This design was run with a modified .lib file in place of the original IHP SG13G2 PDK's. Gate delays, capacitances and power were changed (see the excerpt below), so these are not the results of the original IHP SG13G2. The PDK's .lef, .gds and wire RC files are unchanged.

File: src/rtl/srio_lane_sync_ctrl.sv
// srio_lane_sync_ctrl
// Per-lane receive synchronisation controller for one SRIO serial lane.
// Watches the 10-bit code-group stream, counts K28.5 commas to acquire
// sync, tolerates sparse decoder errors while synchronised, and reports
// lane_sync plus acquire/loss pulses and a saturating error count.
module srio_lane_sync_ctrl #(
  parameter int unsigned COMMA_CNT = 127,
  parameter int unsigned VALID_CNT = 255,
  parameter int unsigned INV_LIMIT = 3
) (
  input  logic        sim_clk,
  input  logic        srio_rst,
  input  logic        lane_en,
  input  logic        cg_valid,
  input  logic [0:9]  rx_cg,
  input  logic        code_err,
  input  logic        err_clr,
  output logic        lane_sync,
  output logic [1:0]  sync_state,
  output logic        sync_acq,
  output logic        sync_lost,
  output logic [15:0] err_cnt
);

  typedef enum logic [1:0] {
    ST_NO_SYNC  = 2'd0,
    ST_ACQUIRE  = 2'd1,
    ST_SYNC     = 2'd2,
    ST_SYNC_ERR = 2'd3
  } state_t;

  // Code-groups are written a..j left to right; with [0:9] the leftmost
  // literal bit lands on index 0 ('a').
  localparam logic [0:9] LP_K28_5_RDN = 10'b0011111010;
  localparam logic [0:9] LP_K28_5_RDP = 10'b1100000101;

  // Counter values at which the next qualifying event completes the run.
  localparam logic [7:0] LP_K_LAST = 8'(COMMA_CNT - 1);
  localparam logic [7:0] LP_V_LAST = 8'(VALID_CNT - 1);
  localparam logic [1:0] LP_I_LAST = 2'(INV_LIMIT - 1);

  state_t      r_state;
  logic [7:0]  r_k_cnt;
  logic [7:0]  r_v_cnt;
  logic [1:0]  r_i_cnt;
  logic [15:0] r_err_cnt;
  logic        r_sync_acq;
  logic        r_sync_lost;

  state_t      w_state_nxt;
  logic [7:0]  w_k_nxt;
  logic [7:0]  w_v_nxt;
  logic [1:0]  w_i_nxt;
  logic [15:0] w_err_nxt;
  logic        w_acq_nxt;
  logic        w_lost_nxt;
  logic        w_err_inc;
  logic        w_comma;

  function automatic logic [15:0] sat_inc16(input logic [15:0] val);
    return (val == 16'hFFFF) ? val : val + 16'd1;
  endfunction

  // A decoder error disqualifies a comma-shaped code-group.
  assign w_comma = ~code_err & ((rx_cg == LP_K28_5_RDN) | (rx_cg == LP_K28_5_RDP));

  // Next-state, counter and pulse decode; qualified code-groups only.
  always_comb begin
    w_state_nxt = r_state;
    w_k_nxt     = r_k_cnt;
    w_v_nxt     = r_v_cnt;
    w_i_nxt     = r_i_cnt;
    w_acq_nxt   = 1'b0;
    w_lost_nxt  = 1'b0;
    w_err_inc   = 1'b0;
    if (!lane_en) begin
      w_state_nxt = ST_NO_SYNC;
      w_k_nxt     = 8'd0;
      w_v_nxt     = 8'd0;
      w_i_nxt     = 2'd0;
    end else if (cg_valid) begin
      unique case (r_state)
        ST_NO_SYNC: begin
          if (w_comma) begin
            w_state_nxt = ST_ACQUIRE;
            w_k_nxt     = 8'd1;
          end else begin
            w_k_nxt = 8'd0;
            w_v_nxt = 8'd0;
            w_i_nxt = 2'd0;
          end
        end
        ST_ACQUIRE: begin
          if (code_err) begin
            w_state_nxt = ST_NO_SYNC;
            w_k_nxt     = 8'd0;
          end else if (w_comma) begin
            if (r_k_cnt == LP_K_LAST) begin
              w_state_nxt = ST_SYNC;
              w_acq_nxt   = 1'b1;
              w_k_nxt     = 8'd0;
            end else begin
              w_k_nxt = r_k_cnt + 8'd1;
            end
          end
        end
        ST_SYNC: begin
          if (code_err) begin
            w_state_nxt = ST_SYNC_ERR;
            w_i_nxt     = 2'd1;
            w_v_nxt     = 8'd0;
            w_err_inc   = 1'b1;
          end
        end
        ST_SYNC_ERR: begin
          if (code_err) begin
            w_err_inc = 1'b1;
            if (r_i_cnt == LP_I_LAST) begin
              w_state_nxt = ST_NO_SYNC;
              w_lost_nxt  = 1'b1;
              w_k_nxt     = 8'd0;
              w_v_nxt     = 8'd0;
              w_i_nxt     = 2'd0;
            end else begin
              w_i_nxt = r_i_cnt + 2'd1;
              w_v_nxt = 8'd0;
            end
          end else if (r_v_cnt == LP_V_LAST) begin
            // A full run of good code-groups forgives one error.
            w_v_nxt = 8'd0;
            w_i_nxt = r_i_cnt - 2'd1;
            if (r_i_cnt == 2'd1) begin
              w_state_nxt = ST_SYNC;
            end
          end else begin
            w_v_nxt = r_v_cnt + 8'd1;
          end
        end
      endcase
    end
  end

  // Error counter: held while the lane is disabled, clear beats increment.
  always_comb begin
    w_err_nxt = r_err_cnt;
    if (lane_en) begin
      if (err_clr) begin
        w_err_nxt = 16'd0;
      end else if (w_err_inc) begin
        w_err_nxt = sat_inc16(r_err_cnt);
      end
    end
  end

  // State, counters and pulse registers with asynchronous reset.
  always_ff @(posedge sim_clk or posedge srio_rst) begin
    if (srio_rst) begin
      r_state     <= ST_NO_SYNC;
      r_k_cnt     <= 8'd0;
      r_v_cnt     <= 8'd0;
      r_i_cnt     <= 2'd0;
      r_err_cnt   <= 16'd0;
      r_sync_acq  <= 1'b0;
      r_sync_lost <= 1'b0;
    end else begin
      r_state     <= w_state_nxt;
      r_k_cnt     <= w_k_nxt;
      r_v_cnt     <= w_v_nxt;
      r_i_cnt     <= w_i_nxt;
      r_err_cnt   <= w_err_nxt;
      r_sync_acq  <= w_acq_nxt;
      r_sync_lost <= w_lost_nxt;
    end
  end

  assign lane_sync  = (r_state == ST_SYNC) || (r_state == ST_SYNC_ERR);
  assign sync_state = r_state;
  assign sync_acq   = r_sync_acq;
  assign sync_lost  = r_sync_lost;
  assign err_cnt    = r_err_cnt;

endmodule

File: config.mk
export PLATFORM = ihp-sg13g2
export DESIGN_NAME = srio_lane_sync_ctrl
export DESIGN_NICKNAME = d
export VERILOG_FILES = /design/src/rtl/srio_lane_sync_ctrl.sv
export SDC_FILE = /design/constraint.sdc
export NUM_CORES = 1
export LEC_CHECK = 0
export CAP_MARGIN = 20
export CORE_MARGIN = 20
export CORE_UTILIZATION = 55
export DETAILED_ROUTE_END_ITERATION = 10
export DONT_BUFFER_PORTS = 1
export LIB_FILES = /design/modified/sg13g2_stdcell_typ_1p20V_25C.lib
export PLACE_DENSITY = 0.73
export SETUP_SLACK_MARGIN = 0.4
export SLEW_MARGIN = 20
export SYNTH_ARGS = -nofsm -noshare
export SYNTH_HDL_FRONTEND = slang
export SYNTH_SLANG_ARGS = --single-unit
export TNS_END_PERCENT = 5
File: constraint.sdc
create_clock -name sim_clk -period 2.6 [get_ports sim_clk]
set_clock_uncertainty 0.2 [all_clocks]
set_input_delay 0.13 -clock sim_clk [delete_from_list [all_inputs] [get_ports sim_clk]]
set_output_delay 0.13 -clock sim_clk [all_outputs]
set_load 0.01 [all_outputs]
File: ihp-sg13g2_excerpts/config.mk
# From ihp-sg13g2/config.mk (excerpt)
# A value set with ?= is a default, which the design's own settings replace.
export DONT_USE_CELLS += \
sg13g2_lgcp_1 \
sg13g2_sighold \
sg13g2_slgcp_1 \
sg13g2_dfrbp_2
export CORE_MARGIN ?= 17.5
export PLACE_DENSITY ?= 0.65
export MIN_ROUTING_LAYER    ?= Metal2
export MAX_ROUTING_LAYER    ?= Metal5
File: ihp-sg13g2_excerpts/tech.lef
# From ihp-sg13g2/lef/sg13g2_tech.lef (excerpt)
LAYER Metal1
  TYPE ROUTING ;
  DIRECTION HORIZONTAL ;
  PITCH 0.42 ;
  WIDTH 0.16 ;
END Metal1
LAYER Metal2
  TYPE ROUTING ;
  DIRECTION VERTICAL ;
  PITCH 0.48 ;
  WIDTH 0.20 ;
END Metal2
LAYER Metal3
  TYPE ROUTING ;
  DIRECTION HORIZONTAL ;
  PITCH 0.42 ;
  WIDTH 0.20 ;
END Metal3
LAYER Metal4
  TYPE ROUTING ;
  DIRECTION VERTICAL ;
  PITCH 0.48 ;
  WIDTH 0.20 ;
END Metal4
LAYER Metal5
  TYPE ROUTING ;
  DIRECTION HORIZONTAL ;
  PITCH 0.42 ;
  WIDTH 0.20 ;
END Metal5
# From ihp-sg13g2/lef/sg13g2_stdcell.lef (excerpt)
SITE CoreSite
  CLASS CORE ;
  SIZE 0.48 BY 3.78 ;
END CoreSite
File: ihp-sg13g2_excerpts/setRC.tcl
# From ihp-sg13g2/setRC.tcl (excerpt)
# Resistance in kohm and capacitance in pF, per um of wire. Final timing uses extracted values instead.
set_layer_rc -layer Metal2 -resistance 2.53519E-03 -capacitance 1.69121E-04
set_layer_rc -layer Metal3 -resistance 1.54329E-03 -capacitance 1.82832E-04
set_layer_rc -layer Metal4 -resistance 6.31424E-04 -capacitance 1.66454E-04
set_layer_rc -layer Metal5 -resistance 6.84051E-04 -capacitance 8.57431E-05
set_wire_rc -signal -resistance 2.07259E-03 -capacitance 1.73072E-04
set_wire_rc -clock -resistance 2.48603E-03 -capacitance 1.44812E-04
File: ihp-sg13g2_excerpts/modified/cells.lib
/* modified .lib: these are not the original PDK's values */
/* Excerpt of the modified library that the flow read. Cells: for some kinds of gate, the type with
   the most instances after synthesis (run 1). Some cells of the worst setup path after synthesis
   (run 1) are included. Some of that path's arcs have their delay table, with only the index points
   near the path's slews and loads. Of an arc's conditions, only those that set its delay on the
   path are kept. Further tables are examples, with their first few index points only. Other cells,
   attributes and tables are omitted. */
/* /design/modified/sg13g2_stdcell_typ_1p20V_25C.lib (modified) */
library (sg13g2_stdcell_typ_1p20V_25C) {
  delay_model : table_lookup;
  capacitive_load_unit (1,pf);
  leakage_power_unit : "1pW";
  time_unit : "1ns";
  voltage_unit : "1V";
  nom_voltage : 1.2;
  power_lut_template (POWER_7x7ds1) {
    variable_1 : input_transition_time;
    variable_2 : total_output_net_capacitance;
  }
  lu_table_template (TIMING_DELAY_7x7ds1) {
    variable_1 : input_net_transition;
    variable_2 : total_output_net_capacitance;
  }
  power_lut_template (passive_POWER_7x1ds1) {
    variable_1 : input_transition_time;
  }
  cell (sg13g2_a21o_1) {
    area : 12.7008;
    pin (X) {
      direction : "output";
      function : "((A1*A2)+B1)";
      max_capacitance : 0.3;
      timing () {
        related_pin : "A2";
        timing_sense : positive_unate;
        timing_type : combinational;
        when : "!B1";
        cell_fall (TIMING_DELAY_7x7ds1) {
          index_1 ("0.0186, 0.0966, 0.174");
          index_2 ("0.001, 0.0234");
          values ( \
            "0.120664, 0.19804", \
            "0.158165, 0.23633", \
            "0.184264, 0.26408" \
          );
        }
      }
    }
    pin (A1) {
      direction : "input";
      capacitance : 0.00356003;
      rise_capacitance : 0.00355007;
      fall_capacitance : 0.00357;
    }
    pin (A2) {
      direction : "input";
      capacitance : 0.00367762;
      rise_capacitance : 0.00373532;
      fall_capacitance : 0.0036199;
    }
    pin (B1) {
      direction : "input";
      capacitance : 0.00344744;
      rise_capacitance : 0.00353171;
      fall_capacitance : 0.00336318;
    }
  }
  cell (sg13g2_a21oi_1) {
    area : 9.072;
    cell_leakage_power : 280.469;
    pin (Y) {
      direction : "output";
      function : "!((A1*A2)+B1)";
      max_capacitance : 0.3;
      internal_power () {
        related_pin : "B1";
        rise_power (POWER_7x7ds1) {
          index_1 ("0.0186, 0.0966");
          index_2 ("0.001, 0.0234");
          values ( \
            "0.00255754, 0.00306783", \
            "0.00248975, 0.00278401" \
          );
        }
      }
    }
    pin (A1) {
      direction : "input";
      capacitance : 0.00394824;
      rise_capacitance : 0.00391156;
      fall_capacitance : 0.00398492;
    }
    pin (A2) {
      direction : "input";
      capacitance : 0.00399483;
      rise_capacitance : 0.00405552;
      fall_capacitance : 0.00393414;
    }
    pin (B1) {
      direction : "input";
      capacitance : 0.00377056;
      rise_capacitance : 0.00386293;
      fall_capacitance : 0.0036782;
    }
  }
  cell (sg13g2_and4_1) {
    area : 14.5152;
    cell_leakage_power : 205.077;
    pin (X) {
      direction : "output";
      function : "(A*B*C*D)";
      max_capacitance : 0.3;
      timing () {
        related_pin : "B";
        timing_sense : positive_unate;
        timing_type : combinational;
        cell_rise (TIMING_DELAY_7x7ds1) {
          index_1 ("0.0966, 0.174");
          index_2 ("0.001, 0.0234");
          values ( \
            "0.153905, 0.235734", \
            "0.176949, 0.26021" \
          );
        }
      }
    }
    pin (A) {
      direction : "input";
      capacitance : 0.0021091;
      rise_capacitance : 0.0020972;
      fall_capacitance : 0.00212099;
    }
    pin (B) {
      direction : "input";
      capacitance : 0.00222125;
      rise_capacitance : 0.00225193;
      fall_capacitance : 0.00219057;
    }
    pin (C) {
      direction : "input";
      capacitance : 0.00221716;
      rise_capacitance : 0.00225612;
      fall_capacitance : 0.00217819;
    }
    pin (D) {
      direction : "input";
      capacitance : 0.00222424;
      rise_capacitance : 0.00227161;
      fall_capacitance : 0.00217687;
    }
  }
  cell (sg13g2_buf_1) {
    area : 7.2576;
    cell_leakage_power : 123.555;
    pin (X) {
      direction : "output";
      function : "A";
      max_capacitance : 0.3;
      timing () {
        related_pin : "A";
        timing_sense : positive_unate;
        timing_type : combinational;
        cell_rise (TIMING_DELAY_7x7ds1) {
          index_1 ("0.0186, 0.0966, 0.174");
          index_2 ("0.001, 0.0234, 0.039");
          values ( \
            "0.0362817, 0.08418, 0.11599", \
            "0.0605712, 0.108936, 0.140799", \
            "0.0757652, 0.124669, 0.15647" \
          );
        }
      }
    }
    pin (A) {
      direction : "input";
      capacitance : 0.00215022;
      rise_capacitance : 0.00217809;
      fall_capacitance : 0.00212235;
    }
  }
  cell (sg13g2_dfrbpq_1) {
    area : 48.9888;
    cell_leakage_power : 888.298;
    pin (Q) {
      direction : "output";
      function : "IQ";
      max_capacitance : 0.3;
      timing () {
        related_pin : "CLK";
        timing_sense : non_unate;
        timing_type : rising_edge;
        cell_rise (TIMING_DELAY_7x7ds1) {
          index_1 ("0.0186, 0.0966");
          index_2 ("0.0234, 0.039");
          values ( \
            "0.225987, 0.270169", \
            "0.264896, 0.309197" \
          );
        }
      }
    }
    pin (CLK) {
      direction : "input";
      capacitance : 0.00324053;
      rise_capacitance : 0.00347414;
      fall_capacitance : 0.00296797;
      internal_power () {
        rise_power (passive_POWER_7x1ds1) {
          index_1 ("0.0186, 0.0966");
          values ( \
            "0.00784323, 0.00756895" \
          );
        }
      }
    }
    pin (D) {
      direction : "input";
      capacitance : 0.00166096;
      rise_capacitance : 0.00164915;
      fall_capacitance : 0.00167277;
    }
    pin (RESET_B) {
      direction : "input";
      capacitance : 0.00595139;
      rise_capacitance : 0.00596301;
      fall_capacitance : 0.0059417;
    }
    ff (IQ,IQN) {
      clear : "RESET_B'";
      clocked_on : "CLK";
      next_state : "D";
    }
  }
  cell (sg13g2_inv_1) {
    area : 5.4432;
    cell_leakage_power : 76.8639;
    pin (Y) {
      direction : "output";
      function : "!(A)";
      max_capacitance : 0.3;
      timing () {
        related_pin : "A";
        timing_sense : negative_unate;
        timing_type : combinational;
        cell_rise (TIMING_DELAY_7x7ds1) {
          index_1 ("0.0186, 0.0966, 0.174");
          index_2 ("0.001, 0.0234, 0.039");
          values ( \
            "0.0148066, 0.0611258, 0.0922586", \
            "0.02868, 0.0917129, 0.124086", \
            "0.0356107, 0.115942, 0.152091" \
          );
        }
      }
    }
    pin (A) {
      direction : "input";
      capacitance : 0.00346961;
      rise_capacitance : 0.00353223;
      fall_capacitance : 0.00340701;
    }
  }
  cell (sg13g2_mux2_1) {
    area : 18.144;
    cell_leakage_power : 455.727;
    pin (X) {
      direction : "output";
      function : "(!S*A0)+(S*A1)";
      max_capacitance : 0.3;
      timing () {
        related_pin : "A0";
        timing_sense : positive_unate;
        timing_type : combinational;
        cell_rise (TIMING_DELAY_7x7ds1) {
          index_1 ("0.0186, 0.0966, 0.174");
          index_2 ("0.001, 0.0234, 0.039");
          values ( \
            "0.0544337, 0.103091, 0.133675", \
            "0.0789026, 0.127789, 0.15844", \
            "0.0955535, 0.145055, 0.175805" \
          );
        }
      }
    }
    pin (A0) {
      direction : "input";
      capacitance : 0.00261372;
      rise_capacitance : 0.00265363;
      fall_capacitance : 0.0025738;
    }
    pin (A1) {
      direction : "input";
      capacitance : 0.00271153;
      rise_capacitance : 0.00275129;
      fall_capacitance : 0.00267178;
    }
    pin (S) {
      direction : "input";
      capacitance : 0.00474729;
      rise_capacitance : 0.00479079;
      fall_capacitance : 0.00470379;
    }
  }
  cell (sg13g2_nand2_1) {
    area : 7.2576;
    cell_leakage_power : 156.804;
    pin (Y) {
      direction : "output";
      function : "!(A*B)";
      max_capacitance : 0.3;
    }
    pin (A) {
      direction : "input";
      capacitance : 0.00378057;
      rise_capacitance : 0.00383521;
      fall_capacitance : 0.00372593;
    }
    pin (B) {
      direction : "input";
      capacitance : 0.00390134;
      rise_capacitance : 0.0040558;
      fall_capacitance : 0.00374686;
    }
  }
  cell (sg13g2_nand3_1) {
    area : 9.072;
    pin (Y) {
      direction : "output";
      function : "!(A*B*C)";
      max_capacitance : 0.3;
      timing () {
        related_pin : "C";
        timing_sense : negative_unate;
        timing_type : combinational;
        cell_fall (TIMING_DELAY_7x7ds1) {
          index_1 ("0.0186, 0.0966, 0.174, 0.3294");
          index_2 ("0.001, 0.0234");
          values ( \
            "0.0565796, 0.190588", \
            "0.082064, 0.221525", \
            "0.0988901, 0.247681", \
            "0.122017, 0.292475" \
          );
        }
      }
    }
    pin (A) {
      direction : "input";
      capacitance : 0.0037725;
      rise_capacitance : 0.00381962;
      fall_capacitance : 0.00372538;
    }
    pin (B) {
      direction : "input";
      capacitance : 0.00394243;
      rise_capacitance : 0.00408053;
      fall_capacitance : 0.00380433;
    }
    pin (C) {
      direction : "input";
      capacitance : 0.00390271;
      rise_capacitance : 0.00406133;
      fall_capacitance : 0.0037441;
    }
  }
  cell (sg13g2_nor2_1) {
    area : 7.2576;
    cell_leakage_power : 136.824;
    pin (Y) {
      direction : "output";
      function : "!(A+B)";
      max_capacitance : 0.3;
    }
    pin (A) {
      direction : "input";
      capacitance : 0.00340556;
      rise_capacitance : 0.00337364;
      fall_capacitance : 0.00343748;
    }
    pin (B) {
      direction : "input";
      capacitance : 0.00326935;
      rise_capacitance : 0.0033519;
      fall_capacitance : 0.00318678;
    }
  }
  cell (sg13g2_nor4_2) {
    area : 21.7728;
    pin (Y) {
      direction : "output";
      function : "!(A+B+C+D)";
      max_capacitance : 0.6;
      timing () {
        related_pin : "B";
        timing_sense : negative_unate;
        timing_type : combinational;
        cell_rise (TIMING_DELAY_7x7ds1) {
          index_1 ("0.0966, 0.174, 0.3294");
          index_2 ("0.001, 0.0468");
          values ( \
            "0.0922404, 0.285536", \
            "0.103799, 0.300399", \
            "0.119724, 0.328585" \
          );
        }
      }
    }
    pin (A) {
      direction : "input";
      capacitance : 0.00644995;
      rise_capacitance : 0.00637543;
      fall_capacitance : 0.00652445;
    }
    pin (B) {
      direction : "input";
      capacitance : 0.00640322;
      rise_capacitance : 0.00638379;
      fall_capacitance : 0.00642264;
    }
    pin (C) {
      direction : "input";
      capacitance : 0.00635271;
      rise_capacitance : 0.00638417;
      fall_capacitance : 0.00632125;
    }
    pin (D) {
      direction : "input";
      capacitance : 0.00619805;
      rise_capacitance : 0.00640492;
      fall_capacitance : 0.00599117;
    }
  }
  cell (sg13g2_o21ai_1) {
    area : 9.072;
    cell_leakage_power : 197.558;
    pin (Y) {
      direction : "output";
      function : "!((A1+A2)*B1)";
      max_capacitance : 0.3;
      timing () {
        related_pin : "A1";
        timing_sense : negative_unate;
        timing_type : combinational;
        cell_rise (TIMING_DELAY_7x7ds1) {
          index_1 ("0.0186, 0.0966, 0.174");
          index_2 ("0.001, 0.0234");
          values ( \
            "0.0581521, 0.194555", \
            "0.082953, 0.222748", \
            "0.0990791, 0.246876" \
          );
        }
      }
      internal_power () {
        related_pin : "B1";
        rise_power (POWER_7x7ds1) {
          index_1 ("0.0186, 0.0966, 0.174");
          index_2 ("0.001, 0.0234");
          values ( \
            "0.00162257, 0.00211461", \
            "0.00147563, 0.00188848", \
            "0.00161769, 0.00174989" \
          );
        }
      }
    }
    pin (A1) {
      direction : "input";
      capacitance : 0.0030344;
      rise_capacitance : 0.00311776;
      fall_capacitance : 0.00295103;
    }
    pin (A2) {
      direction : "input";
      capacitance : 0.00300654;
      rise_capacitance : 0.00317479;
      fall_capacitance : 0.00283829;
    }
    pin (B1) {
      direction : "input";
      capacitance : 0.00288867;
      rise_capacitance : 0.00296966;
      fall_capacitance : 0.00280768;
    }
  }
  cell (sg13g2_or2_1) {
    area : 9.072;
    cell_leakage_power : 217.152;
    pin (X) {
      direction : "output";
      function : "(A+B)";
      max_capacitance : 0.3;
      timing () {
        related_pin : "A";
        timing_sense : positive_unate;
        timing_type : combinational;
        cell_rise (TIMING_DELAY_7x7ds1) {
          index_1 ("0.0186, 0.0966, 0.174");
          index_2 ("0.001, 0.0234");
          values ( \
            "0.0597487, 0.129681", \
            "0.0991422, 0.16963", \
            "0.124547, 0.195956" \
          );
        }
      }
    }
    pin (A) {
      direction : "input";
      capacitance : 0.00313531;
      rise_capacitance : 0.00312331;
      fall_capacitance : 0.0031473;
    }
    pin (B) {
      direction : "input";
      capacitance : 0.00291734;
      rise_capacitance : 0.00298318;
      fall_capacitance : 0.00285149;
    }
  }
  cell (sg13g2_xor2_1) {
    area : 14.5152;
    cell_leakage_power : 397.357;
    pin (X) {
      direction : "output";
      function : "(A^B)";
      max_capacitance : 0.3;
      timing () {
        related_pin : "A";
        timing_sense : non_unate;
        timing_type : combinational;
        cell_rise (TIMING_DELAY_7x7ds1) {
          index_1 ("0.0186, 0.0966");
          index_2 ("0.001, 0.0234");
          values ( \
            "0.0651861, 0.21164", \
            "0.096947, 0.248381" \
          );
        }
      }
    }
    pin (A) {
      direction : "input";
      capacitance : 0.00654961;
      rise_capacitance : 0.00662756;
      fall_capacitance : 0.00647164;
    }
    pin (B) {
      direction : "input";
      capacitance : 0.0058546;
      rise_capacitance : 0.00594712;
      fall_capacitance : 0.00576207;
    }
  }
}
# results with the modified .lib
# == After elaboration in Yosys (flattened, before gate mapping) ==
# Cells that the tools add are included.
# W data, S select, Z words.
# word_totals
register_bits,38
romBits,0
latchBits,0
word_cells,102
ram_bits,0
out_inout_bits,21
n_memories,0
# classes
muxes,54
shift,0
addsub,5
n_lt_le_gt_ge,0
n_eq_ne,24
n_reduce_logical,9
n_mul,0
div,0
bitwise_logic,3
# ops
operator,n
$mux W8,13
$mux W16,3
$pmux W8 S3,2
$mux W2,18
$ne A4 B4 Y1 const B,5
$add A16 B1 Y16 const B,1
$add A8 B1 Y8 const B,2
$eq A16 B16 Y1 const B,1
$mux W1,16
$ne A3 B3 Y1 const B,5
$eq A10 B10 Y1 const B,1
$eq A10 B8 Y1 const B,1
$reduce_and A5 Y1,2
$eq A8 B7 Y1 const B,1
$eq A8 B8 Y1 const B,1
$ne A4 B1 Y1 const B,2
$pmux W2 S4,1
$reduce_and A8 Y1,1
$eq A2 B2 Y1 const B,3
$pmux W2 S3,1
$eq A2 B1 Y1 const B,2
$reduce_and A4 Y1,1
$reduce_and A3 Y1,1
$add A2 B1 Y2 const B,1
other kinds (10),10

# == Longest topological paths before layout ==
# Gate-level depths: netlist (run 1).
# depth
ltp_word,8
depth_mapped,8

# == Worst setup path after synthesis (run 1) ==
# No wires, ideal clock.
# synth_timing
path_type,register to register
start,"register r_err_cnt[0], in the netlist err_cnt[0]"
end,"register r_err_cnt[12], in the netlist err_cnt[12]"
arrival_time_ns,1.268
stages_incl_launch_ff,7
slack_ns,1.009
period_less_slack_ns,1.591
path_buffers,0
t_required_ns,2.277
setup_ns,0.123
cell_sequence,dfrbpq_1 -> and4_1 -> nand3_1 -> nor4_2 -> nand3_1 -> a21o_1 -> a21o_1
# synth_between
elab_chain_cells,4
# synth_rtl
item,line_no,rtl
"start, declared",46,logic [15:0] r_err_cnt;
"start signal, assigned",170,r_err_cnt <= w_err_nxt;
$add A16 B1 Y16,61,return (val == 16'hFFFF) ? val : val + 16'd1;
$mux W16,61,
$mux W16,149,end else if (w_err_inc) begin
$mux W16,147,if (err_clr) begin
# Parallel ways exist; a longest one is shown, timed or not. The select of a mux whose other input is x is not followed.
# A chain may end at the register's enable or synchronous reset.

# == Worst setup path after layout (run 1) ==
# Ends and elaborated chain as after synthesis.

# == Cells and area after synthesis (run 1), for the excerpt's cell types ==
# synth_cells_by_type
lib_cell,n,total_area_um2
o21ai_1,41,372.0
dfrbpq_1,38,1861.6
nand2_1,24,174.2
a21oi_1,21,190.5
inv_1,21,114.3
nand3_1,17,154.2
nor2_1,16,116.1
a21o_1,10,127.0
buf_1,10,72.6
and4_1,7,101.6
mux2_1,3,54.4
or2_1,2,18.1
nor4_2,1,21.8
xor2_1,1,14.5
other types (12),77,820.0
total,289,4212.9

# == Cell delays on the worst setup path before layout (run 1) ==
# No wires, ideal clock.
# synth_launch
path_type,register to register
launch_clk_at_ns,0.0000
# synth_arcs
lib_cell,arc,edges,input_transition_ns,load_pF,cell_delay_ns,out_arrival_ns
dfrbpq_1,CLK to Q,rise to rise,0.0000,0.0314,0.2393,0.2393
and4_1,B to X,rise to rise,0.1378,0.0087,0.1944,0.4338
nand3_1,C to Y,rise to fall,0.0605,0.0166,0.1656,0.5994
nor4_2,B to Y,fall to rise,0.1611,0.0298,0.2252,0.8246
nand3_1,C to Y,rise to fall,0.2186,0.0068,0.1455,0.9701
a21o_1,A2 to X,fall to fall,0.0948,0.0036,0.1664,1.1365
a21o_1,A2 to X,fall to fall,0.0359,0.0017,0.1313,1.2678
# synth_capture
arrival_time_ns,1.2678
t_required_ns,2.2767
slack_ns,1.0089

# results with the modified .lib
==> key figures, run 1 <==
Clock network
  – Num CTS Buffers: 9
  – Clk sinks: 38
  – CTS tree: built
  – Cts hold-fix bufs: 6
  – Clk slew on worst S/H paths: 0.03 ns
  – Post_cts resized: 0
  – # H-tree levels: 3
  – Root Buffer: buf_4
  – Clock latency on the worst-skew pair: 0.16 ns
  – Post-CTS Setup Bufs: 0
  – Max Buffers Root-to-Sink: 2

Cells and area
  – Number of fill cells in the layout: 379
  – Area of the multi-input gates: 0.00208 mm²
  – Reg area: 0.00186 mm²
  – Nets: 324
  – Diode count: 0
  – Layout cell share with drive strength beyond 1: 3.25%
  – Most common cell after layout, fill and taps aside: o21ai_1
  – Syn-to-layout area delta: 4.82%
  – Most frequent cells in the layout: o21ai_1 (41), dfrbpq_1 (38), nand2_1 (24)

Drt
  – Metal2 wire length: 3930 µm
  – First DRT Iteration DRCs: 105
  – Post-DRT Antenna Nets: 0
  – DR vias: 2081
  – WL/cell: 25.0 µm
  – Top Metal Used: Metal4
  – Routed wire length on Metal3: 3610 µm
  – DRC: 0
  – DR WL Metal4: 149 µm
  – Post-Route WL: 7690 µm
  – Pre-Repair DR Iteration Count: 4
  – Vias per inst: 6.76

Synthesis
  – Synthesized Nets: 305
  – Mapped cell area: 0.00421 mm²
  – Synth unique cells: 26
  – Count of state elements after synthesis: 38
  – Register area share after synthesis: 44.2%
  – Synth warn: 1
  – Syn_area_per_cell: 14.6 µm²
  – Mapped Cells: 289

Setup path
  – Worst Path Max Fanout: 8
  – Worst Setup End Kind: register
  – Critical Path Start Type: register
  – Slowest CP cell: dfrbpq_1
  – Crit path required time: 2.44 ns
  – Worst EP arrival: 1.65 ns
  – Crit Path Class: register to register
  – Ordered list of cells on the worst path: and4_1 -> nand3_1 -> nor4_2 -> nand3_1 -> a21o_1 -> a21o_1
  – CP max stage delay: 0.29 ns

Die
  – Tap Cells: 0
  – # IOs: 37
  – Die area: 0.0163 mm²
  – # rows: 22
  – Die W: 128 µm
  – Core area: 0.00726 mm²
  – Initial Util: 58.0%
  – Die height: 128 µm

Pwr
  – PD cells: 212 mW/mm²
  – Total Power: 935 µW
  – Peak VDD IR: 4.49 mV
  – P_leak: 0.333 µW

STA
  – Final Max Tran Viols: 0
  – Final number of setup-violating endpoints: 0
  – Max-fanout violation count: 0
  – Post-route minimum period: 1.82 ns
  – Final Hold Viols: 0
  – Max Clock Freq: 0.551 GHz
  – Slew headroom: 82.4%
  – Fin crit share: 69.8%
  – Setup TNS: 0 ns
  – RSZ-0062 raised after global routing: no
  – Worst slew pin tran: 0.441 ns

Placed design
  – Post-DP HPWL: 5360 µm
  – Port Buf Inserts: 0
  – RD Place Congestion: 0.562

Min path
  – Hold/Removal Path Class: input port to register

Global routing
  – Antenna violations before repair: 0
  – All-Layer GR Usage: 6.62%
  – Pin count of the biggest net entering global routing: 18
  – Via count of the first global-routing pass: 2012
  – First-pass GRT wire length: 12200 µm
  – Grt total ovfl: 0

Run status
  – Status: complete, no violations

Flow run
  – Max cap viols: 0
## Yosys cell counts
library cell / instances / area share [%]
buf_8: 3 / 1.7
nor2b_1: 6 / 1.3
nand3b_1: 4 / 1.2
dfrbpq_1: 38 / 44
buf_1: 10 / 1.7
a21oi_1: 21 / 4.5
and4_1: 7 / 2.4
nor4_1: 12 / 3.1
inv_1: 21 / 2.7
and3_1: 4 / 1.2
a21o_1: 10 / 3.0
o21ai_1: 41 / 8.8
a22oi_1: 4 / 1.0
nor3_1: 13 / 2.8
or2_1: 2 / 0.43
nand2b_1: 14 / 3.0
xor2_1: 1 / 0.34
mux2_1: 3 / 1.3
nand4_1: 8 / 2.1
nand3_1: 17 / 3.7
a221oi_1: 1 / 0.34
nor4_2: 1 / 0.52
nand2_1: 24 / 4.1
and2_1: 7 / 1.5
nor2_1: 16 / 2.8
buf_2: 1 / 0.22
## worst paths after layout
kind	from	end	slack [ns]	cells past startpoint
max	err_cnt[0]	err_cnt[12]	0.78	6
max reg2reg	err_cnt[0]	err_cnt[12]	0.78	6
min in group asynchronous	srio_rst	err_cnt[0]	0.24	2
max in group asynchronous	srio_rst	r_k_cnt[3]	1.36	5
min reg2reg	r_k_cnt[7]	r_k_cnt[7]	0.09	2
min	lane_en	err_cnt[14]	0.02	3
## stage by stage
stage	hold slack, ns	cell area (µm²)	setup slack (ns)	cells	utilization (%)
final	0.0151	4420	0.784	308	60.8
after global routing	0.0119	4420	0.651	308	60.8
after CTS	0.00979	4390	0.806	304	60.4
after detailed placement	0.0260	4150	0.817	287	57.1
after global placement	0.0254	4150	0.870	287	57.1
after floorplan	0.0650	4210	1.01	289	-
## state kept, by name, indices dropped and copies added, names as in the netlist
| signal | flops |
|---|---|
| sync_acq | 1 |
| sync_lost | 1 |
| r_i_cnt | 2 |
| r_v_cnt | 8 |
| sync_state | 2 |
| r_k_cnt | 8 |
| err_cnt | 16 |
## critical path: cells and delay by family, from the launching register on
family	cells	cell delay [ns]
AND/OR/NAND/NOR	4	0.90
AO/OA/AOI/OAI	2	0.32
flip-flops	1	0.29
## cell type report
cell class / count / area share, %
inverters: 21 / 2.59
flip-flops and latches: 38 / 42.2
clock inverters: 2 / 0.247
multi-input cells: 216 / 47.2
repair buffers: 22 / 4.85
clock buffers: 9 / 2.96
## cells by family after synthesis
kind of cell	synth area share (%)
AOI/OAI and AO/OA	17.7
xor gates and xnor gates	0.345
buffers and inverters	6.33
DFF	44.2
muxes	1.29
and+or+nand+nor	30.1
## metal layers
metal	global-route usage, %	vias to the layer above
Metal4	0.0880	0
Metal1	-	1096
Metal5	0	-
Metal2	16.2	950
Metal3	10.8	35
## power by group
group | total, µW | internal [µW] | switching (µW)
Sequential | 575 | 569 | 6.09
Clock | 307 | 163 | 143
Combinational | 52.5 | 19.8 | 32.6
Total | 935 | 752 | 182
Note: power is estimated with default switching activity, not from simulation.
==> run 2: changes to the inputs <==
PLACE_DENSITY = 0.76   (was 0.73)
clock period = 1.5 ns   (was 2.6 ns; I/O delays follow)
# results with the modified .lib
==> run 2 against run 1 <==
  * The run now ends with hold timing unresolved
  * Design area grew 9.0%
  * Clock power grew 92%
  * Count of clock-buffer cells in the layout grew 5
  * Die area is the same
  * Worst setup slack lost 0.67 ns
  * Register-to-register slack lost 0.67 ns
  * Hold slack lost 0.22 ns
  * First-iteration DRC count grew 44%
  * Global-route usage grew 0.43 points
  * Critical path type unchanged
  * Combinational power grew 71%
==> key figures, run 2 (same netlist as run 1, synthesis figures left out) <==
Placed design
  – Post-DP HPWL: 5990 µm (+12%)
  – Port Buf Inserts: 0 (unchanged)
  – RD Place Congestion: 0.548 (-2.4%)

Setup path
  – Buf+Inv Stages, Crit Path: 3 (+3)
  – Delay-heaviest family, CP: buffers and inverters
  – Worst Setup End Kind: register
  – Ordered list of cells on the worst path: buf_1 -> mux2_1 -> a21o_2 -> a21oi_2 -> buf_2 -> buf_1 -> nor2_1 -> mux2_1
  – Worst EP arrival: 1.23 ns (-0.42 ns)
  – Critical Path Start Type: register
  – Crit Path Class: register to register
  – Slowest CP cell: dfrbpq_2
  – Crit path required time: 1.34 ns (-1.10 ns)
  – Reg2reg setup slack: 0.11 ns (-0.67 ns)
  – CP max stage delay: 0.23 ns (-0.06 ns)
  – Worst Path Max Fanout: 7 (-1)

Run status
  – Failing checks: hold timing
  – Status: complete, but fails checks

Cells and area
  – Number of fill cells in the layout: 364 (-4.0%)
  – Syn-to-layout area delta: 14.3%
  – Most common cell after layout, fill and taps aside: buf_1
  – Max reg flops: 16 (unchanged)
  – Diode count: 0 (unchanged)
  – Nets: 367 (+13%)
  – Layout cell share with drive strength beyond 1: 7.02% (+3.8 points)
  – Most frequent cells in the layout: buf_1 (60), o21ai_1 (41), dfrbpq_1 (33)

Pwr
  – Peak VDD IR: 2.47 mV (-45%)
  – Total Power: 1670 µW (+79%)
  – P_leak: 0.294 µW (-12%)
  – PD cells: 347 mW/mm² (+64%)

STA
  – Slew headroom: 87.1% (+4.7 points)
  – Final Hold Viols: 22 (+22)
  – Worst slew pin tran: 0.322 ns (-0.119 ns)
  – Fin crit share: 92.5% (+23 points)
  – RSZ-0062 raised after global routing: yes
  – Max Clock Freq: 0.721 GHz (+31%)
  – Hold slack final: -0.201 ns (-0.216 ns)
  – Post-route minimum period: 1.39 ns (-0.428 ns)
  – Final number of setup-violating endpoints: 0 (unchanged)
  – Setup TNS: 0 ns (unchanged)
  – Final Max Tran Viols: 0 (unchanged)
  – Max-fanout violation count: 0 (unchanged)

Min path
  – Hold/Removal Path Class: input port to register

Clock network
  – Max Buffers Root-to-Sink: 2 (unchanged)
  – Cts hold-fix bufs: 6 (unchanged)
  – Num CTS Buffers: 9 (unchanged)
  – # H-tree levels: 3 (unchanged)
  – Root Buffer: buf_4
  – CTS tree: built
  – Clock latency on the worst-skew pair: 0.15 ns (about the same)
  – Clk slew on worst S/H paths: 0.03 ns (about the same)
  – Clk sinks: 38 (unchanged)

Flow run
  – Max cap viols: 0 (unchanged)

Drt
  – Post-Route WL: 8260 µm (+7.4%)
  – Post-DRT Antenna Nets: 0 (unchanged)
  – WL/cell: 23.2 µm (-7.1%)
  – Pre-Repair DR Iteration Count: 4 (unchanged)
  – Vias per inst: 6.44 (-4.7%)
  – First DRT Iteration DRCs: 151 (+44%)
  – DRC: 0 (unchanged)
  – DR vias: 2292 (+10%)

Global routing
  – Antenna violations before repair: 0 (unchanged)
  – Via count of the first global-routing pass: 2192 (+8.9%)
  – Grt total ovfl: 0 (unchanged)
  – All-Layer GR Usage: 7.05% (+0.43 points)
  – Pin count of the biggest net entering global routing: 20 (+2)
  – First-pass GRT wire length: 13100 µm (+6.9%)

Die
  – Die height: 128 µm (unchanged)
  – # rows: 22 (unchanged)
  – Initial Util: 58.0% (unchanged)
  – # IOs: 37 (unchanged)
  – Core area: 0.00726 mm² (unchanged)
  – Tap Cells: 0 (unchanged)
  – Die area: 0.0163 mm² (unchanged)
  – Die W: 128 µm (unchanged)
run 2: changes by cell type in the layout (fill, tap and decap cells not counted):
cell      change
buf_2         +3
nor4_1        -1
a21oi_1       -2
nor2_1        -1
a21oi_2       +2
a21o_1        -2
buf_1        +44
nor2_2        +1
dfrbpq_1      -5
a21o_2        +2
buf_4         +1
dfrbpq_2      +5
nor4_2        +1
run 2: metal layers:
metal	routed length, µm	part of all wire [%]	global-route usage [%]	vias up
Metal5	0	0	0	-
Metal4	300	3.6	0	0
Metal3	3530	43	10.6	69
Metal1	-	-	-	1187
Metal2	4430	54	18.6	1036
run 2: power breakdown:
group | internal (µW) | total, µW | switching (µW)
registers | 986 | 994 | 7.48
clock network | 331 | 590 | 259
logic | 38.9 | 89.9 | 51.0
run 2: what timing repair did:
action | 4_1_cts | 5_1_grt
endpoints found under the hold margin | 26 | 21
pin swaps | 5 | 6
setup buffers | 6 | 7
setup endpoints to repair | 36 | 37
gates cloned | 0 | 0
resized for setup | 8 | 2
run 2: layout make-up:
| class | count | area (µm²) | share of cell area (%) |
|---|---|---|---|
| multi-input cells | 216 | 2110 | 43.9 |
| flip-flops and latches | 38 | 1870 | 38.8 |
| repair buffers | 65 | 539 | 11.2 |
| clock buffers | 14 | 167 | 3.47 |
| inverters | 21 | 114 | 2.37 |
| clock inverters | 2 | 10.9 | 0.226 |
run 2: worst paths after layout:
kind	startpoint	endpoint	depth (start not counted)
max	sync_state[0]	r_i_cnt[0]	8
min reg2reg	r_k_cnt[7]	r_k_cnt[7]	2
max reg2reg	sync_state[0]	r_i_cnt[0]	8
min in group asynchronous	srio_rst	r_v_cnt[6]	2
max in group asynchronous	srio_rst	r_k_cnt[2]	4
min	err_clr	err_cnt[2]	1
run 2: metrics by stage:
| stage | instance area, µm² | util, % | std cells | setup slack [ns] |
|---|---|---|---|---|
| final | 4820 | 66.3 | 356 | 0.113 |
| after global routing | 4820 | 66.3 | 356 | 0.0480 |
| after detailed placement | 4400 | 60.6 | 321 | 0.0389 |
| after CTS | 4760 | 65.5 | 349 | 0.126 |
| after global placement | 4400 | 60.6 | 321 | 0.0507 |
| after floorplan | 4220 | - | 289 | -0.0324 |
==> run 3: changes to the inputs <==
ABC_AREA = 1   (was not set)
CAP_MARGIN = 30   (was 20)
GPL_ROUTABILITY_DRIVEN = 0   (was not set)
# results with the modified .lib
==> run 3 against run 2 <==
  * The flow still finishes with violations (hold timing)
  * Sequential share of layout area fell by 1.8 points
  * Non-clock buffer count fell by 26
  * Hold slack improved by 0.035 ns
  * Largest cell class unchanged
==> key figures, run 3 <==
Run status
  – Status: complete, but fails checks
  – Failing checks: hold timing

Placed design
  – Placed cell area: 0.00439 mm² (-0.33%)
  – Post-DP HPWL: 5800 µm (-3.3%)
  – Port Buf Inserts: 0 (unchanged)

Cells and area
  – Reg area: 0.00189 mm² (+1.1%)
  – Max reg flops: 16 (unchanged)
  – Most frequent cells in the layout: nor2_1 (64), inv_1 (58), nor3_1 (38)
  – Layout cell share with drive strength beyond 1: 30.9% (+24 points)
  – Diode count: 0 (unchanged)
  – Syn-to-layout area delta: 20.3%
  – Area of the multi-input gates: 0.00219 mm² (+3.4%)
  – Finished Cell Area: 0.00510 mm² (+6.0%)
  – Nets: 398 (+8.4%)
  – Number of fill cells in the layout: 362 (-0.55%)
  – Most common cell after layout, fill and taps aside: nor2_1

Synthesis
  – Mapped cell area: 0.00424 mm² (+0.73%)
  – Synth warn: 1 (unchanged)
  – Top-count cell post-synth: nor2_1
  – Mapped Cells: 339 (+17%)
  – Syn_area_per_cell: 12.5 µm² (-14%)
  – Synth unique cells: 22 (-15%)
  – Count of state elements after synthesis: 38 (unchanged)
  – Ys flop type: dfrbpq_1
  – Synth area leader: dfrbpq_1
  – Register area share after synthesis: 43.9% (-0.32 points)
  – Synthesized Nets: 355 (+16%)
  – Synth top cells by count: nor2_1 (85), inv_1 (76), nor3_1 (49)
  – Synth area leaders: dfrbpq_1 (44%), nor2_1 (15%), nor3_1 (10%)
  – Yosys top cell area share: 43.9% (-0.32 points)

STA
  – Final Hold Viols: 15 (-32%)
  – Max Clock Freq: 0.673 GHz (-6.6%)
  – Post-route minimum period: 1.49 ns (+0.0982 ns)
  – RSZ-0062 raised after global routing: yes
  – Worst slew pin tran: 0.186 ns (-0.136 ns)
  – Max-fanout violation count: 0 (unchanged)
  – Fin crit share: 99.0% (+6.5 points)
  – Final number of setup-violating endpoints: 0 (unchanged)
  – Setup TNS: 0 ns (unchanged)
  – Slew headroom: 92.6% (+5.4 points)
  – Hold slack final: -0.166 ns (+0.0354 ns)
  – Final Max Tran Viols: 0 (unchanged)

Setup path
  – Crit Path Class: register to register
  – Worst Setup End Kind: register
  – Worst EP arrival: 1.32 ns (+0.09 ns)
  – CP max stage delay: 0.19 ns (-0.04 ns)
  – Ordered list of cells on the worst path: nand2_2 -> nor4_2 -> nand2_2 -> nor4_2 -> nand2_2 -> nor4_2 -> nand2_2 -> nor3_2 -> nor2b_2 -> nor2b_2 -> buf_2 -> nor2_1 -> nor2_1
  – CP most frequent cell: nand2_2
  – Crit path required time: 1.34 ns (about the same)
  – Delay-heaviest family, CP: simple AND/OR/NAND/NOR gates
  – Worst Path Max Fanout: 8 (+1)
  – Critical Path Start Type: register
  – Buf+Inv Stages, Crit Path: 1 (-2)
  – Slowest CP cell: dfrbpq_2

Clock network
  – Num CTS Buffers: 9 (unchanged)
  – Cts hold-fix bufs: 9 (+3)
  – Clock latency on the worst-skew pair: 0.15 ns (about the same)
  – Clk sinks: 38 (unchanged)
  – Clk slew on worst S/H paths: 0.03 ns (about the same)
  – Max Buffers Root-to-Sink: 2 (unchanged)
  – Root Buffer: buf_4
  – CTS tree: built
  – # H-tree levels: 3 (unchanged)

Drt
  – Routed wire length on Metal3: 3250 µm (-7.8%)
  – DR vias: 2211 (-3.5%)
  – DR WL Metal4: 229 µm (-24%)
  – Post-DRT Antenna Nets: 0 (unchanged)
  – Post-Route WL: 7950 µm (-3.8%)
  – Pre-Repair DR Iteration Count: 5 (+1)
  – First DRT Iteration DRCs: 123 (-19%)
  – Top Metal Used: Metal4
  – DRC: 0 (unchanged)
  – Metal2 wire length: 4460 µm (+0.79%)
  – WL/cell: 20.8 µm (-10%)
  – Vias per inst: 5.79 (-10%)

Global routing
  – First-pass GRT wire length: 12400 µm (-5.2%)
  – Pin count of the biggest net entering global routing: 18 (-10%)
  – Grt total ovfl: 0 (unchanged)
  – Via count of the first global-routing pass: 2141 (-2.3%)
  – Antenna violations before repair: 0 (unchanged)
  – All-Layer GR Usage: 6.67% (-0.38 points)

Die
  – Core area: 0.00726 mm² (unchanged)
  – Die W: 128 µm (+0.25%)
  – Die height: 128 µm (+0.25%)
  – Die area: 0.0163 mm² (+0.50%)
  – Tap Cells: 0 (unchanged)
  – # rows: 22 (unchanged)
  – Initial Util: 58.4% (+0.42 points)
  – # IOs: 37 (unchanged)

Pwr
  – Peak VDD IR: 4.58 mV (+85%)
  – P_leak: 0.263 µW (-11%)
  – PD cells: 572 mW/mm² (+65%)
  – Total Power: 2920 µW (+74%)

Flow run
  – Max cap viols: 0 (unchanged)

Min path
  – Hold/Removal Path Class: input port to register
## run 3: repair_timing
action,in CTS,in global routing
setup buffers,0,0
endpoints found under the hold margin,32,14
resized for setup,73,37
setup endpoints to repair,36,38
pin swaps,31,47
## run 3: kinds of logic (layout without fill, tap and decap cells)
kind of cell | count (synthesis) | in the layout | share of synthesized area (%)
DFF | 38 | 38 | 43.9
AOI/OAI and AO/OA | 33 | 33 | 7.10
buffers and inverters | 83 | 126 | 11.4
and+or+nand+nor | 182 | 182 | 36.6
xor gates and xnor gates | 3 | 3 | 1.03
## run 3: through the flow
step           hold slack [ns]  util (%)  setup WS (ns)  instances
2_1_floorplan          -0.0398         -        -0.0710        339
3_3_place_gp           -0.0298      60.4         0.0545        361
3_5_place_dp           -0.0306      60.4        -0.0252        361
4_1_cts                 -0.167      68.2       -0.00386        381
5_1_grt                 -0.168      70.3         -0.109        382
6_report                -0.166      70.3         0.0144        382
## run 3: cell type report
cell class,count,share of cell area [%]
Timing Repair Buffer,39,8.32
Clock buffer,9,2.56
Multi-Input combinational cell,218,42.8
Clock inverter,2,0.213
Inverter,76,9.03
Sequential cell,38,37.0
## run 3: worst paths after layout
path                               endpoint  slack [ns]  cells after the start       start
worst max register to register   err_cnt[7]        0.01                     13  err_cnt[0]
worst min-delay path            err_cnt[15]       -0.17                      3     err_clr
max in group asynchronous       err_cnt[12]        0.54                      4    srio_rst
min in group asynchronous        err_cnt[5]        0.21                      2    srio_rst
worst max-delay path             err_cnt[7]        0.01                     13  err_cnt[0]
worst min register to register   r_k_cnt[5]        0.12                      2  r_k_cnt[5]
## run 3: report_power, final
group	internal, µW	switching, µW	total, µW
logic	421	612	1030
registers	1190	158	1350
clock network	283	249	533
total	1900	1020	2920
## run 3: layer usage
layer	up-vias	track usage [%]
Metal5	-	0
Metal3	41	10.2
Metal4	0	0
Metal1	1178	-
Metal2	992	17.4
## run 3: worst reg2reg max path: cells and delay by family, from the launching register on
family | cells | stage delay [ns]
buffers and inverters | 1 | 0.09
and+or+nand+nor | 12 | 0.87
DFF | 1 | 0.19
